$ cat config.mk
export PLATFORM = asap7
export DESIGN_NAME = rat_recovery_ctrl_flat
export DESIGN_NICKNAME = d
export VERILOG_FILES = /design/src/rtl/rat_recovery_ctrl_if.sv /design/src/rtl/rat_recovery_ctrl.sv /design/src/flat_wrapper.sv
export SDC_FILE = /design/constraint.sdc
export NUM_CORES = 1
export LEC_CHECK = 0
export ABC_AREA = 1
export BUFFER_PORTS_ARGS = -buffer_cell BUFx2_ASAP7_75t_R
export CORE_MARGIN = 0.75
export CORE_UTILIZATION = 40
export CORNER = TC
export DETAILED_ROUTE_END_ITERATION = 8
export HOLD_SLACK_MARGIN = 2.0
export PLACE_DENSITY = 0.77
export RECOVER_POWER = 25
export SLEW_MARGIN = 10
export SYNTH_ARGS = -nofsm -noshare
export SYNTH_HDL_FRONTEND = slang
export SYNTH_SLANG_ARGS = --single-unit
$ cat constraint.sdc
# times in ps, capacitances in fF
create_clock -name clk -period 205 [get_ports clk]
set_clock_uncertainty 10 [all_clocks]
set_input_delay 10.25 -clock clk [delete_from_list [all_inputs] [get_ports clk]]
set_output_delay 10.25 -clock clk [all_outputs]
set_load 10 [all_outputs]
$ cat src/rtl/rat_recovery_ctrl_if.sv
// Signal bundle between the RAT recovery controller and the rename stage, ROB flush, RRAT read and RAT write ports.
// master = controller side, slave = surrounding pipeline.
interface rat_recovery_ctrl_if #(
  parameter int ARCH_WIDTH = 5,
  parameter int PRF_WIDTH  = 7
);
  logic                  flush;
  logic                  rename_req;
  logic [ARCH_WIDTH-1:0] rename_arch;
  logic [PRF_WIDTH-1:0]  rename_phy;
  logic                  rename_stall;
  logic                  rat_rename_en;
  logic [ARCH_WIDTH-1:0] rat_arch_reg;
  logic [PRF_WIDTH-1:0]  rat_new_phy_reg;
  logic [ARCH_WIDTH-1:0] rrat_idx;
  logic [PRF_WIDTH-1:0]  rrat_phy;
  logic                  recov_busy;
  logic                  recov_done;

  modport master (
    input  flush, rename_req, rename_arch, rename_phy, rrat_phy,
    output rename_stall, rat_rename_en, rat_arch_reg, rat_new_phy_reg,
           rrat_idx, recov_busy, recov_done
  );

  modport slave (
    output flush, rename_req, rename_arch, rename_phy, rrat_phy,
    input  rename_stall, rat_rename_en, rat_arch_reg, rat_new_phy_reg,
           rrat_idx, recov_busy, recov_done
  );
endinterface

$ cat src/rtl/rat_recovery_ctrl.sv
// Speculative-RAT write-port controller: forwards rename writes, and on flush copies every RRAT entry back into the RAT.
// Optional RAT_RECOV_PERF_EN adds saturating flush/stall performance counters.
module rat_recovery_ctrl #(
  parameter int ARCH_ENTRY = 32,
  parameter int ARCH_WIDTH = $clog2(ARCH_ENTRY),
  parameter int PRF_ENTRY  = 128,
  parameter int PRF_WIDTH  = $clog2(PRF_ENTRY)
) (
  input  logic                   clk,
  input  logic                   rst,
  rat_recovery_ctrl_if.master    bus
`ifdef RAT_RECOV_PERF_EN
  ,
  output logic [31:0]            perf_flush_cnt,
  output logic [31:0]            perf_stall_cnt
`endif
);

  typedef enum logic [1:0] {IDLE, WALK, DONE} state_e;

  state_e                state_q, state_d;
  logic [ARCH_WIDTH-1:0] idx_q, idx_d;

  logic                  wr_en;
  logic [ARCH_WIDTH-1:0] wr_arch;
  logic [PRF_WIDTH-1:0]  wr_phy;
  logic [ARCH_WIDTH-1:0] rd_idx;
  logic                  stall, busy, done;

  always_ff @(posedge clk or posedge rst) begin
    if (rst) begin
      state_q <= IDLE;
      idx_q   <= '0;
    end else begin
      state_q <= state_d;
      idx_q   <= idx_d;
    end
  end

  always_comb begin
    state_d = state_q;
    idx_d   = idx_q;
    wr_en   = 1'b0;
    wr_arch = bus.rename_arch;
    wr_phy  = bus.rename_phy;
    rd_idx  = '0;
    stall   = 1'b0;
    busy    = 1'b0;
    done    = 1'b0;
    unique case (state_q)
      IDLE: begin
        // A same-cycle flush wins over the rename write.
        wr_en = bus.rename_req & ~bus.flush;
        if (bus.flush) begin
          state_d = WALK;
          idx_d   = '0;
        end
      end
      WALK: begin
        wr_en   = 1'b1;
        rd_idx  = idx_q;
        wr_arch = idx_q;
        wr_phy  = bus.rrat_phy;
        stall   = 1'b1;
        busy    = 1'b1;
        if (bus.flush) begin
          idx_d = '0;
        end else if (idx_q == ARCH_WIDTH'(ARCH_ENTRY - 1)) begin
          state_d = DONE;
          idx_d   = '0;
        end else begin
          idx_d = idx_q + 1'b1;
        end
      end
      DONE: begin
        stall = 1'b1;
        busy  = 1'b1;
        done  = 1'b1;
        if (bus.flush) begin
          state_d = WALK;
          idx_d   = '0;
        end else begin
          state_d = IDLE;
        end
      end
      default: begin
        state_d = IDLE;
        idx_d   = '0;
      end
    endcase
  end

  assign bus.rat_rename_en   = wr_en;
  assign bus.rat_arch_reg    = wr_arch;
  assign bus.rat_new_phy_reg = wr_phy;
  assign bus.rrat_idx        = rd_idx;
  assign bus.rename_stall    = stall;
  assign bus.recov_busy      = busy;
  assign bus.recov_done      = done;

`ifdef RAT_RECOV_PERF_EN
  logic [31:0] flush_cnt_q, stall_cnt_q;

  // Every flush is accepted in every state, so restarts count too.
  always_ff @(posedge clk or posedge rst) begin
    if (rst) begin
      flush_cnt_q <= '0;
      stall_cnt_q <= '0;
    end else begin
      if (bus.flush && (flush_cnt_q != '1)) flush_cnt_q <= flush_cnt_q + 32'd1;
      if (stall && (stall_cnt_q != '1))     stall_cnt_q <= stall_cnt_q + 32'd1;
    end
  end

  assign perf_flush_cnt = flush_cnt_q;
  assign perf_stall_cnt = stall_cnt_q;
`endif

endmodule

$ cat src/flat_wrapper.sv
// flat-port wrapper written by rule: the top's interface ports become plain ports
module rat_recovery_ctrl_flat 
#(
  parameter int ARCH_ENTRY = 32,
  parameter int ARCH_WIDTH = $clog2(ARCH_ENTRY),
  parameter int PRF_ENTRY  = 128,
  parameter int PRF_WIDTH  = $clog2(PRF_ENTRY)
)
  (clk, rst, bus_flush, bus_rename_req, bus_rename_arch, bus_rename_phy, bus_rrat_phy, bus_rename_stall, bus_rat_rename_en, bus_rat_arch_reg, bus_rat_new_phy_reg, bus_rrat_idx, bus_recov_busy, bus_recov_done);
  rat_recovery_ctrl_if #(.ARCH_WIDTH(ARCH_WIDTH), .PRF_WIDTH(PRF_WIDTH)) bus_i ();
  input  logic clk;
  input  logic rst;
  input wire logic [$bits(bus_i.flush)-1:0] bus_flush;
  input wire logic [$bits(bus_i.rename_req)-1:0] bus_rename_req;
  input wire logic [$bits(bus_i.rename_arch)-1:0] bus_rename_arch;
  input wire logic [$bits(bus_i.rename_phy)-1:0] bus_rename_phy;
  input wire logic [$bits(bus_i.rrat_phy)-1:0] bus_rrat_phy;
  output wire logic [$bits(bus_i.rename_stall)-1:0] bus_rename_stall;
  output wire logic [$bits(bus_i.rat_rename_en)-1:0] bus_rat_rename_en;
  output wire logic [$bits(bus_i.rat_arch_reg)-1:0] bus_rat_arch_reg;
  output wire logic [$bits(bus_i.rat_new_phy_reg)-1:0] bus_rat_new_phy_reg;
  output wire logic [$bits(bus_i.rrat_idx)-1:0] bus_rrat_idx;
  output wire logic [$bits(bus_i.recov_busy)-1:0] bus_recov_busy;
  output wire logic [$bits(bus_i.recov_done)-1:0] bus_recov_done;
  assign bus_i.flush = bus_flush;
  assign bus_i.rename_req = bus_rename_req;
  assign bus_i.rename_arch = bus_rename_arch;
  assign bus_i.rename_phy = bus_rename_phy;
  assign bus_i.rrat_phy = bus_rrat_phy;
  assign bus_rename_stall = bus_i.rename_stall;
  assign bus_rat_rename_en = bus_i.rat_rename_en;
  assign bus_rat_arch_reg = bus_i.rat_arch_reg;
  assign bus_rat_new_phy_reg = bus_i.rat_new_phy_reg;
  assign bus_rrat_idx = bus_i.rrat_idx;
  assign bus_recov_busy = bus_i.recov_busy;
  assign bus_recov_done = bus_i.recov_done;
  rat_recovery_ctrl #(.ARCH_ENTRY(ARCH_ENTRY), .ARCH_WIDTH(ARCH_WIDTH), .PRF_ENTRY(PRF_ENTRY), .PRF_WIDTH(PRF_WIDTH)) u_core (.clk(clk), .rst(rst), .bus(bus_i));
endmodule
# Word-level counts from Yosys, hierarchy flattened
# Index checks and enable logic that the tools add are counted.
# word_totals
regBits	7
output_inout_bits	21
word_cells	31
# classes
add_sub_neg	1
n_eq_ne	7
n_mux	15
bitwise	2
n_reduce_logical	4
# ops
operator	n
$mux 5	5
$pmux 5 s2	1
$mux 7	1
$mux 2	3
$pmux 2 s3	1
$add 5x1->5 const B	1
$eq 5x5->1 const B	1
$ne 2x1->1 const B	2
$ne 2x2->1 const B	2
$reduce_or 2->1	2
$mux 1	3
$reduce_and 3->1	1
$eq 2x1->1 const B	1
$eq 2x2->1 const B	1
$logic_not 2->1	1
$pmux 1 s2	1
$and 1x1->1	1
$not 1->1	1

# Logic depth before layout (Yosys ltp)
# Gate-level depths: netlist of the first run.
# depth
ltp_word	4
mapped_depth	6
mapped_depth_nobuf	5

# Least setup slack after synthesis of the first run
# No wires, ideal clock.
# synth_path
kind	register to output
from	reg u_core.state_q[0]
to	out bus_rename_stall
arrival_ps	242.8
required_ps	184.8
slack_ps	-58.1
stages_incl_launch_ff	5
n_path_buf	1
path_cell_list	DFFASRHQNx1 > INVx2 > NOR2x1 > OR2x2 > BUFx2
# synth_between
elab_chain_cells	3
elab_cells_between_ends	4
# synth_lines
item	line_no	rtl
from (decl)	rat_recovery_ctrl.sv:21	state_e state_q, state_d;
from (signal assigned)	rat_recovery_ctrl.sv:35	state_q <= state_d;
$eq 2x1->1 / $eq 2x2->1 (equally long branches)	-	
$reduce_or 2->1 (no source line) (*)	-	
$mux 1 (*)	-	
to (decl)	flat_wrapper.sv:18	output wire logic [$bits(bus_i.rename_stall)-1:0] bus_rename_stall;
# Every way passes the cells marked *; elsewhere a longest branch is shown, timed or not.

# Worst setup path after layout of the first run
# layout_path
from	reg u_core.state_q[0]
to	out bus_rat_arch_reg[1]
# layout_between
elab_chain_cells	2
# layout_lines
item	line_no	rtl
$eq 2x1->1	rat_recovery_ctrl.sv:50	unique case (state_q)
$mux 5	rat_recovery_ctrl.sv:50	
to (decl)	flat_wrapper.sv:20	output wire logic [$bits(bus_i.rat_arch_reg)-1:0] bus_rat_arch_reg;
# No other way between the ends.

==> flow_summary_export.csv, run 1 <==
group,metric,value,unit
synth,ys_ff_latch,7,
synth,synth_top_area_frac,0.286,
synth,syn_area,9.29,um^2
clock_tree,clock_path_buffers,2,
sta,setup_viol,27,
routing,drc,0,
worst_setup_path,r2r-end,"u_core.state_q[1]$_DFFE_PP0P_",
clock_tree,clk_pin_slew,15,ps
sta,timing.final.ws_setup,-43.4,ps
clock_tree,clk_latency,37,ps
global_route,grt_max_degree,12,
power,sw_frac_of_total,0.404,
sta,finalMaxSlewViolations,0,
floorplanning,die-width,6.32,um
synth,ys_types,23,
worst_setup_path,worst_setup_path_start_kind,"register",
synth,synth_area_leaders,"DFFASRHQNx1, AO21x1, NOR2x2",
floorplanning,num_io_pins,44,
worst_setup_path,crit_fanout,8,
global_route,grt_pass1_wl,378,um
floorplanning,rows,17,
worst_setup_path,worstPathArrival,228,ps
worst_setup_path,reg2reg_slack,-14,ps
sta,finalSetupTns,-771,ps
cells_and_area,syn2layout_area_growth,72.4,%
routing,wl_m4,25,um
worst_setup_path,critPathLaunch,"u_core.state_q[0]$_DFFE_PP0P_",
worst_setup_path,critPathSlowestCell,"DFFASRHQNx1",
floorplanning,start_util,0.421,
worst_setup_path,worst-setup-path-type,"register to primary output",
synth,yosysMostFrequentCell,"AO21x1",
synth,yosys.area.top_type,"DFFASRHQNx1",
power,powerDensity,7820,nW/um^2
sta,period_needed,248,ps
status,status,"finished, violations left",
cells_and_area,finish.net_count,164,
sta,finalHoldViolations,0,
placement,dpl_cell_area,14.1,um^2
synth,syn_avg_cell_area,0.127,um^2
placement,io_buffers,43,
sta,min_period_over_period,1.21,
worst_setup_path,path_cells,"INVx2, NAND2x2, BUFx6f, NOR2x2, AO21x2, BUFx6f",
floorplanning,dieArea,39.9,um^2
floorplanning,die_h,6.32,um
clock_tree,cts_tree,"done",
worst_hold_path,min-delay-path-class,"input pin to async pin",
job,cap_violations,0,
worst_setup_path,cp_top_family,"buffers and inverters",
sta,fmax,4030,MHz
sta,worst_pin_slew,58.5,ps
routing,dr.pass1.iters,4,
routing,vias_per_cell,5.36,
status,failed_checks,"negative setup slack",
routing,drtIter0Drc,10,
placement,dpl.hpwl,185,um
cells_and_area,drive_above_1_share,0.657,
synth,synthFlopType,"DFFASRHQNx1",
synth,async_flop_share,1.00,
routing,vias,933,
power,design_power_total,0.125,mW
synth,yosys_warnings,1,
worst_setup_path,timing.critical_path.buf_inv,3,
synth,ys_seq_area_frac,0.286,
sta,slew_headroom,0.817,
placement,post-place-ws,-12.6,ps
clock_tree,cts_buffers,3,
routing,wl_m2,79,um
routing,wl,232,um
global_route,overflow,0,
synth,syn_inst,73,
floorplanning,core,22.1,um^2
global_route,grt_pass1_vias,886,
routing,top_layer,"M5",
power,clockPowerShare,0.273,
worst_setup_path,crit_path_end_kind,"primary output",
routing,m3_length,113,um
routing,wire_per_inst,1.33,um
routing,ant_nets,0,
clock_tree,numClockSinks,7,
worst_setup_path,timing.rr.start,"u_core.state_q[0]$_DFFE_PP0P_",
synth,synthTopCellsByCount,"AO21x1, AND3x1, DFFASRHQNx1, INVx1, NOR2x1",
placement,dp.cells,162,
worst_setup_path,crit_top_cell,"BUFx6f",
power,power_frac_comb,0.495,
clock_tree,cts_root_buf,"BUFx2",
power,pwr-share-seq,0.232,
power,intPower,0.0746,mW
worst_setup_path,worstPathRequired,185,ps
cells_and_area,stdcell_count,174,
worst_setup_path,max_stage_delay,62,ps
global_route,grtUsageTotal,0.0732,
cells_and_area,num-fill-cells,125,
placement,gp_congestion,0.504,
worst_setup_path,reg2regPathDepth,7,
power,leakage,17.4,nW
power,ir_worst_vdd,0.00318,V
sta,rsz0062_at_grt,"true",
cells_and_area,fin_area,16.0,um^2
cells_and_area,n_antenna_cell,0,
clock_tree,htree_levels,1,
power,switchingPower,0.0506,mW
sequential cells by signal, indices dropped and copies added, names as in the netlist:
name            count
u_core.idx_q        5
u_core.state_q      2
per-stage QoR:
| step | util | hold WS [ps] |
|---|---|---|
| final | 0.726 | 6.76 |
| after global routing | 0.726 | 9.04 |
| after CTS | 0.712 | 6.28 |
| after detailed placement | 0.639 | 15.2 |
| after global placement | 0.639 | 14.2 |
| after floorplan | - | -6.17 |
layout make-up:
class                   count  area [um^2]  share of cell area
clock buffers               4        0.292              0.0182
inverters                   8        0.379              0.0237
multi-input cells          52         5.69               0.355
flip-flops and latches      7         2.65               0.166
well taps                  34        0.991              0.0619
tie cells                   7        0.306              0.0191
repair buffers             62         5.70               0.356
placed cells by master (no fill, tap or decap):
cell         count
AO21x2          10
NOR2x2           7
OAI21x1          3
TIEHIx1          7
OAI22x1          2
NAND2x1          4
BUFx6f           9
OR3x1            2
OR2x6            1
INVx1            6
INVx2            2
AO21x1           4
AOI21x1          1
AND3x1           7
NOR2x1           4
XOR2x2           1
NAND2x2          1
BUFx2           29
AOI22x1          1
DFFASRHQNx1      7
BUFx4f           4
XNOR2x2          1
BUFx3           24
AND2x2           3
tightest hold or removal path: cells and delay by family:
kind                   cells  cell delay (ps)
buffers and inverters      4               75
cells by family after synthesis:
| logic type | share of synthesized area |
|---|---|
| other | 0.00471 |
| buffers and inverters | 0.127 |
| flip-flops | 0.286 |
| AO/OA/AOI/OAI | 0.237 |
| XOR/XNOR | 0.0345 |
| AND/OR/NAND/NOR | 0.311 |
routing by layer:
metal / up-vias / global-route usage
M1: 364 / -
M2: 479 / 0.140
M3: 65 / 0.146
M4: 25 / 0.0312
M5: 0 / 0.0420
M6: 0 / 0
M7: - / 0
power by group through the flow:
stage	registers [mW]	clock network, mW	logic [mW]
2_1_floorplan	0.0317	0	0.0361
3_3_place_gp	0.0297	0	0.0550
3_5_place_dp	0.0297	0	0.0554
4_1_cts	0.0291	0.0347	0.0613
5_1_grt	0.0292	0.0365	0.0641
6_report	0.0291	0.0342	0.0620
worst max-delay path by stage:
stage	slack (ps)	to	depth (start not counted)
6_report	-43	bus_rat_arch_reg[1]	6
3_3_place_gp	-9	bus_rename_stall	5
3_5_place_dp	-13	bus_rename_stall	5
2_1_floorplan	-25	bus_rat_arch_reg[2]	5
5_1_grt	-51	bus_rat_arch_reg[2]	6
4_1_cts	-42	bus_rat_new_phy_reg[2]	5
what timing repair did:
item / CTS / global route
hold endpoints to repair: 10 / 0
setup endpoints to repair: 21 / 24
setup buffers: 3 / 2
hold buffers: 3 / 0
gates resized for setup: 38 / 4
pin swaps: 1 / 2
Power figures use the tool's default switching activity.
==> run 2, diff against run 1 <==
--- a/config.mk
+++ b/config.mk
@@ -5,14 +5,13 @@
 export SDC_FILE = /design/constraint.sdc
 export NUM_CORES = 1
 export LEC_CHECK = 0
-export ABC_AREA = 1
 export BUFFER_PORTS_ARGS = -buffer_cell BUFx2_ASAP7_75t_R
 export CORE_MARGIN = 0.75
-export CORE_UTILIZATION = 40
+export CORE_UTILIZATION = 39
 export CORNER = TC
 export DETAILED_ROUTE_END_ITERATION = 8
 export HOLD_SLACK_MARGIN = 2.0
-export PLACE_DENSITY = 0.77
+export PLACE_DENSITY = 0.76
 export RECOVER_POWER = 25
 export SLEW_MARGIN = 10
 export SYNTH_ARGS = -nofsm -noshare
==> flow_summary_export.csv, run 2 <==
group,metric,value,unit
status,status,"finished, violations left",
status,failed_checks,"negative setup slack",
synth,ys_types,23,
power,switchingPower,0.0447,mW
placement,dpl.hpwl,187,um
worst_setup_path,worstPathArrival,231,ps
power,design_power_total,0.119,mW
synth,async_flop_share,1.00,
worst_setup_path,worstPathRequired,185,ps
clock_tree,clk_latency,37,ps
worst_setup_path,worst_setup_path_start_kind,"register",
sta,min_period_over_period,1.23,
global_route,grtUsageTotal,0.0935,
clock_tree,htree_levels,1,
synth,ys_ff_latch,7,
sta,fmax,3980,MHz
power,pwr-share-seq,0.240,
worst_setup_path,critPathSlowestCell,"DFFASRHQNx1",
floorplanning,num_io_pins,44,
sta,finalHoldViolations,0,
power,leakage,24.4,nW
cells_and_area,stdcell_count,184,
worst_setup_path,max_stage_delay,78,ps
routing,wl,276,um
floorplanning,core,21.6,um^2
routing,ant_nets,0,
routing,wire_per_inst,1.50,um
worst_hold_path,min-delay-path-class,"input pin to async pin",
sta,slew_headroom,0.815,
clock_tree,cts_root_buf,"BUFx2",
synth,yosys.area.top_type,"DFFASRHQNx1",
clock_tree,numClockSinks,7,
power,powerDensity,6530,nW/um^2
synth,syn_inst,75,
routing,drtIter0Drc,9,
placement,io_buffers,43,
global_route,grt_pass1_vias,1031,
floorplanning,die_h,6.24,um
cells_and_area,mostFrequentLayoutCells,"BUFx2, BUFx6f, BUFx3",
sta,hold_ws,6.27,ps
cells_and_area,layout_commonest_cell,"BUFx2",
synth,synth_top_area_frac,0.303,
routing,vias_per_cell,5.45,
synth,synth_area_leaders,"DFFASRHQNx1, AO21x1, AND3x1",
worst_setup_path,crit_path_end_kind,"primary output",
worst_setup_path,worst-setup-path-type,"register to primary output",
worst_setup_path,crit_top_cell,"BUFx6f",
floorplanning,die-width,6.24,um
clock_tree,clk_pin_slew,14,ps
cells_and_area,n_antenna_cell,0,
sta,setup_viol,28,
cells_and_area,largest_reg_flops,5,
sta,timing.final.ws_setup,-46.2,ps
routing,drc,0,
sta,worst_pin_slew,59.1,ps
placement,gp_congestion,0.469,
floorplanning,dieArea,38.9,um^2
cells_and_area,finish.net_count,174,
floorplanning,start_util,0.406,
global_route,overflow,0,
power,power_frac_comb,0.479,
routing,dr.pass1.iters,4,
cells_and_area,reg_top3,"u_core.idx_q x5, u_core.state_q x2",
cells_and_area,syn2layout_area_growth,108,%
cells_and_area,drive_above_1_share,0.720,
synth,synthTopCellsByCount,"AO21x1, AND3x1, INVx1",
global_route,grt_max_degree,11,
sta,finalMaxSlewViolations,0,
sta,rsz0062_at_grt,"true",
synth,synthFlopType,"DFFASRHQNx1",
routing,vias,1002,
power,sw_frac_of_total,0.375,
placement,post-place-ws,-17.7,ps
clock_tree,cts_tree,"done",
cells_and_area,fin_util,0.846,
synth,syn_avg_cell_area,0.117,um^2
floorplanning,rows,17,
power,clockPowerShare,0.281,
clock_tree,cts_buffers,3,
worst_setup_path,crit_fanout,4,
clock_tree,clock_path_buffers,2,
synth,yosys_warnings,1,
power,intPower,0.0744,mW
placement,dp.cells,165,
synth,yosysMostFrequentCell,"AO21x1",
synth,ys_seq_area_frac,0.303,
sta,period_needed,251,ps
synth,syn_area,8.76,um^2
cells_and_area,regMostFlops,"u_core.idx_q",
job,cap_violations,0,
power,ir_worst_vdd,0.00279,V
worst_setup_path,path_cells,"INVx6, BUFx6f, AND3x4, AO21x2, BUFx6f",
global_route,grt_pass1_wl,434,um
-- run 2: cell count changes after synthesis, moves of 4 or more --
cell and delta:
AO21x1 +7, AND3x1 +5, AO21x2 -5, NAND2x1 -4, NOR2x1 -4, NOR2x2 -4, OA21x2 +4
-- run 2: kinds of logic after synthesis --
group | Yosys count | share of synthesized area
and+or+nand+nor | 28 | 0.316
other | 1 | 0.00499
buffers and inverters | 15 | 0.113
AOI/OAI and AO/OA | 24 | 0.263
DFF | 7 | 0.303
-- run 2: cell type report --
| class | count | area [um^2] |
|---|---|---|
| Clock buffer | 4 | 0.292 |
| Timing Repair inverter | 1 | 0.0875 |
| Fill cell | 84 | 3.32 |
| Sequential cell | 7 | 2.65 |
| Tap cell | 34 | 0.991 |
| Multi-Input combinational cell | 52 | 5.76 |
| Timing Repair Buffer | 70 | 7.67 |
| Tie cell | 7 | 0.306 |
| Inverter | 9 | 0.481 |
-- run 2: worst paths after layout --
kind                                               start                             to  slack, ps  cells past startpoint
max                        u_core.state_q[0]$_DFFE_PP0P_            bus_rat_arch_reg[0]        -46                      5
min                                                  rst  u_core.state_q[1]$_DFFE_PP0P_          6                      4
max reg2reg                u_core.state_q[0]$_DFFE_PP0P_    u_core.idx_q[1]$_DFFE_PP0P_        -26                      6
min reg2reg                  u_core.idx_q[4]$_DFFE_PP0P_  u_core.state_q[1]$_DFFE_PP0P_         75                      3
max in group asynchronous                            rst    u_core.idx_q[1]$_DFFE_PP0P_        163                      4
min in group clk                               bus_flush  u_core.state_q[1]$_DFFE_PP0P_          9                      4
-- run 2: timing repair --
action,in CTS,in global routing
gates resized for setup,63,9
setup buffers,9,0
endpoints found under the hold margin,10,0
setup endpoints to repair,26,28
gates cloned,2,0
pin swaps,6,2
hold buffers,4,0
-- run 2: through the flow --
stage | setup TNS [ps] | area (um^2)
5_1_grt | -1160 | 18.2
2_1_floorplan | -50.0 | 9.86
3_3_place_gp | -173 | 14.4
4_1_cts | -880 | 17.8
6_report | -925 | 18.2
3_5_place_dp | -191 | 14.4
-- run 2: worst max-delay path: cells and delay by family (launching register included) --
kind	cells	cell delay, ps
AO/OA/AOI/OAI	1	26
buffers and inverters	3	60
flip-flops	1	78
AND/OR/NAND/NOR	1	27
-- run 2: power by group through the flow --
stage	clock network, mW	logic, mW	registers [mW]
3_5_place_dp	0	0.0471	0.0293
6_report	0.0334	0.0571	0.0286
4_1_cts	0.0338	0.0551	0.0286
3_3_place_gp	0	0.0468	0.0293
5_1_grt	0.0363	0.0588	0.0287
2_1_floorplan	0	0.0325	0.0293
-- run 2: metal layers --
metal  wire, um  track usage  up-vias  share of wire
M1            -            -      403              -
M2           81        0.166      515           0.29
M3          142        0.211       65           0.51
M4           36       0.0351       19           0.13
M5           15       0.0424        0          0.054
M6            0            0        0              0
M7            0            0        -              0
==> run 3, diff against run 2 <==
--- a/config.mk
+++ b/config.mk
@@ -11,7 +11,7 @@
 export CORNER = TC
 export DETAILED_ROUTE_END_ITERATION = 8
 export HOLD_SLACK_MARGIN = 2.0
-export PLACE_DENSITY = 0.76
+export PLACE_DENSITY = 0.83
 export RECOVER_POWER = 25
 export SLEW_MARGIN = 10
 export SYNTH_ARGS = -nofsm -noshare
==> flow_summary_export.csv, run 3 (same netlist as run 2, synthesis figures left out) <==
group,metric,value,unit
routing,top_layer,"M5",
placement,gp_congestion,0.481,
cells_and_area,largest_reg_flops,5,
global_route,grt_pass1_wl,470,um
cells_and_area,finish.net_count,172,
clock_tree,clock_path_buffers,2,
sta,period_needed,247,ps
placement,dp.cells,162,
routing,drtIter0Drc,24,
cells_and_area,fin_util,0.824,
power,intPower,0.0765,mW
global_route,grt_pass1_vias,1008,
cells_and_area,regMostFlops,"u_core.idx_q",
clock_tree,clk_pin_slew,14,ps
worst_setup_path,max_stage_delay,71,ps
placement,dpl.hpwl,192,um
clock_tree,cts_buffers,3,
cells_and_area,stdcell_count,182,
routing,wl,313,um
power,power_frac_comb,0.496,
floorplanning,dieArea,38.9,um^2
job,cap_violations,0,
global_route,grtUsageTotal,0.103,
floorplanning,core,21.6,um^2
power,ir_worst_vdd,0.00318,V
clock_tree,cts_tree,"done",
sta,finalHoldViolations,0,
routing,drc,0,
clock_tree,numClockSinks,7,
clock_tree,cts_root_buf,"BUFx2",
floorplanning,num_io_pins,44,
worst_setup_path,worstPathArrival,227,ps
routing,m3_length,167,um
power,pwr-share-seq,0.230,
status,failed_checks,"negative setup slack",
floorplanning,start_util,0.406,
floorplanning,rows,17,
cells_and_area,drive_above_1_share,0.716,
power,clockPowerShare,0.274,
routing,ant_nets,0,
clock_tree,clk_latency,37,ps
global_route,grt_max_degree,10,
routing,vias_per_cell,5.70,
worst_setup_path,critPathLaunch,"u_core.state_q[1]$_DFFE_PP0P_",
worst_setup_path,worst_setup_path_start_kind,"register",
worst_setup_path,crit_path_end_kind,"primary output",
worst_setup_path,worst-setup-path-type,"register to primary output",
worst_setup_path,worstPathRequired,185,ps
sta,min_period_over_period,1.21,
power,powerDensity,6900,nW/um^2
cells_and_area,syn2layout_area_growth,103,%
floorplanning,die_h,6.24,um
routing,vias,1038,
cells_and_area,n_antenna_cell,0,
global_route,overflow,0,
routing,wl_m2,97,um
power,sw_frac_of_total,0.375,
sta,worst_pin_slew,56.3,ps
placement,io_buffers,43,
worst_setup_path,path_cells,"BUFx3, NAND2x2, NOR2x2, AO21x2, BUFx6f",
sta,setup_viol,26,
floorplanning,die-width,6.24,um
sta,finalMaxSlewViolations,0,
worst_setup_path,crit_fanout,3,
worst_hold_path,min-delay-path-class,"input pin to async pin",
worst_setup_path,critPathSlowestCell,"DFFASRHQNx1",
worst_setup_path,cp_top_family,"flip-flops",
cells_and_area,mostFrequentLayoutCells,"BUFx2, BUFx6f, BUFx3",
sta,slew_headroom,0.824,
routing,dr.pass1.iters,3,
routing,wire_per_inst,1.72,um
routing,wl_m4,38,um
status,status,"finished, violations left",
power,leakage,22.6,nW
cells_and_area,num-fill-cells,94,
worst_setup_path,timing.rr.start,"u_core.idx_q[0]$_DFFE_PP0P_",
cells_and_area,reg_top3,"u_core.idx_q x5, u_core.state_q x2",
worst_setup_path,timing.critical_path.buf_inv,2,
sta,fmax,4040,MHz
clock_tree,htree_levels,1,
cells_and_area,layout_commonest_cell,"BUFx2",
sta,timing.final.ws_setup,-42.3,ps
power,switchingPower,0.0460,mW
sta,rsz0062_at_grt,"true",
[run 3: path summary, 6_finish.rpt]
kind | endpoint | slack, ps | cells after the start
setup / recovery | bus_rat_arch_reg[3] | -42 | 5
hold / removal | u_core.idx_q[4]$_DFFE_PP0P_ | 6 | 4
setup reg to reg | u_core.idx_q[4]$_DFFE_PP0P_ | -18 | 5
hold reg to reg | u_core.state_q[1]$_DFFE_PP0P_ | 75 | 3
max in group asynchronous | u_core.idx_q[1]$_DFFE_PP0P_ | 163 | 4
min in group clk | u_core.state_q[1]$_DFFE_PP0P_ | 8 | 4
[run 3: tightest hold or removal path, stage by stage]
cell and delay [ps]:
BUFx2 15, BUFx2 17, BUFx2 17, INVx1 25
[run 3: cell type report]
| type | count | area (um^2) | share of cell area |
|---|---|---|---|
| clock buffers | 4 | 0.292 | 0.0164 |
| inverters | 9 | 0.481 | 0.0271 |
| multi-input cells | 53 | 5.74 | 0.323 |
| flip-flops and latches | 7 | 2.65 | 0.149 |
| well taps | 34 | 0.991 | 0.0558 |
| tie cells | 7 | 0.306 | 0.0172 |
| repair buffers | 66 | 7.12 | 0.401 |
| repair inverters | 2 | 0.175 | 0.00985 |
[run 3: timing repair]
item                       in CTS  in global routing
pin swaps                      14                  4
gates cloned                    3                  0
resized for setup              69                  2
hold endpoints to repair       10                  0
hold buffers                    4                  0
setup buffers                   7                  2
setup endpoints to repair      26                 27
[run 3: power by group through the flow]
stage / Sequential [mW] / Clock (mW) / Combinational, mW
finish: 0.0282 / 0.0336 / 0.0607
detailed placement: 0.0292 / 0 / 0.0488
global route: 0.0283 / 0.0354 / 0.0624
global placement: 0.0291 / 0 / 0.0483
floorplan: 0.0293 / 0 / 0.0325
CTS: 0.0282 / 0.0338 / 0.0599
[run 3: metal layers]
layer | global-route usage | vias to the layer above
M3 | 0.241 | 67
M6 | 0 | 0
M1 | - | 400
M7 | 0 | -
M2 | 0.191 | 555
M5 | 0.0327 | 0
M4 | 0.0351 | 16
[run 3: through the flow]
| step | hold WS [ps] | setup WS [ps] | setup TNS (ps) | cell area (um^2) | power [mW] |
|---|---|---|---|---|---|
| floorplan | -6.17 | -11.2 | -50.0 | 9.86 | 0.0618 |
| global placement | 12.7 | -22.4 | -221 | 14.0 | 0.0774 |
| detailed placement | 13.3 | -26.6 | -277 | 14.0 | 0.0780 |
| CTS | 5.48 | -39.3 | -624 | 17.5 | 0.122 |
| global route | 7.22 | -46.5 | -829 | 17.8 | 0.126 |
| finish | 5.70 | -42.3 | -702 | 17.8 | 0.123 |
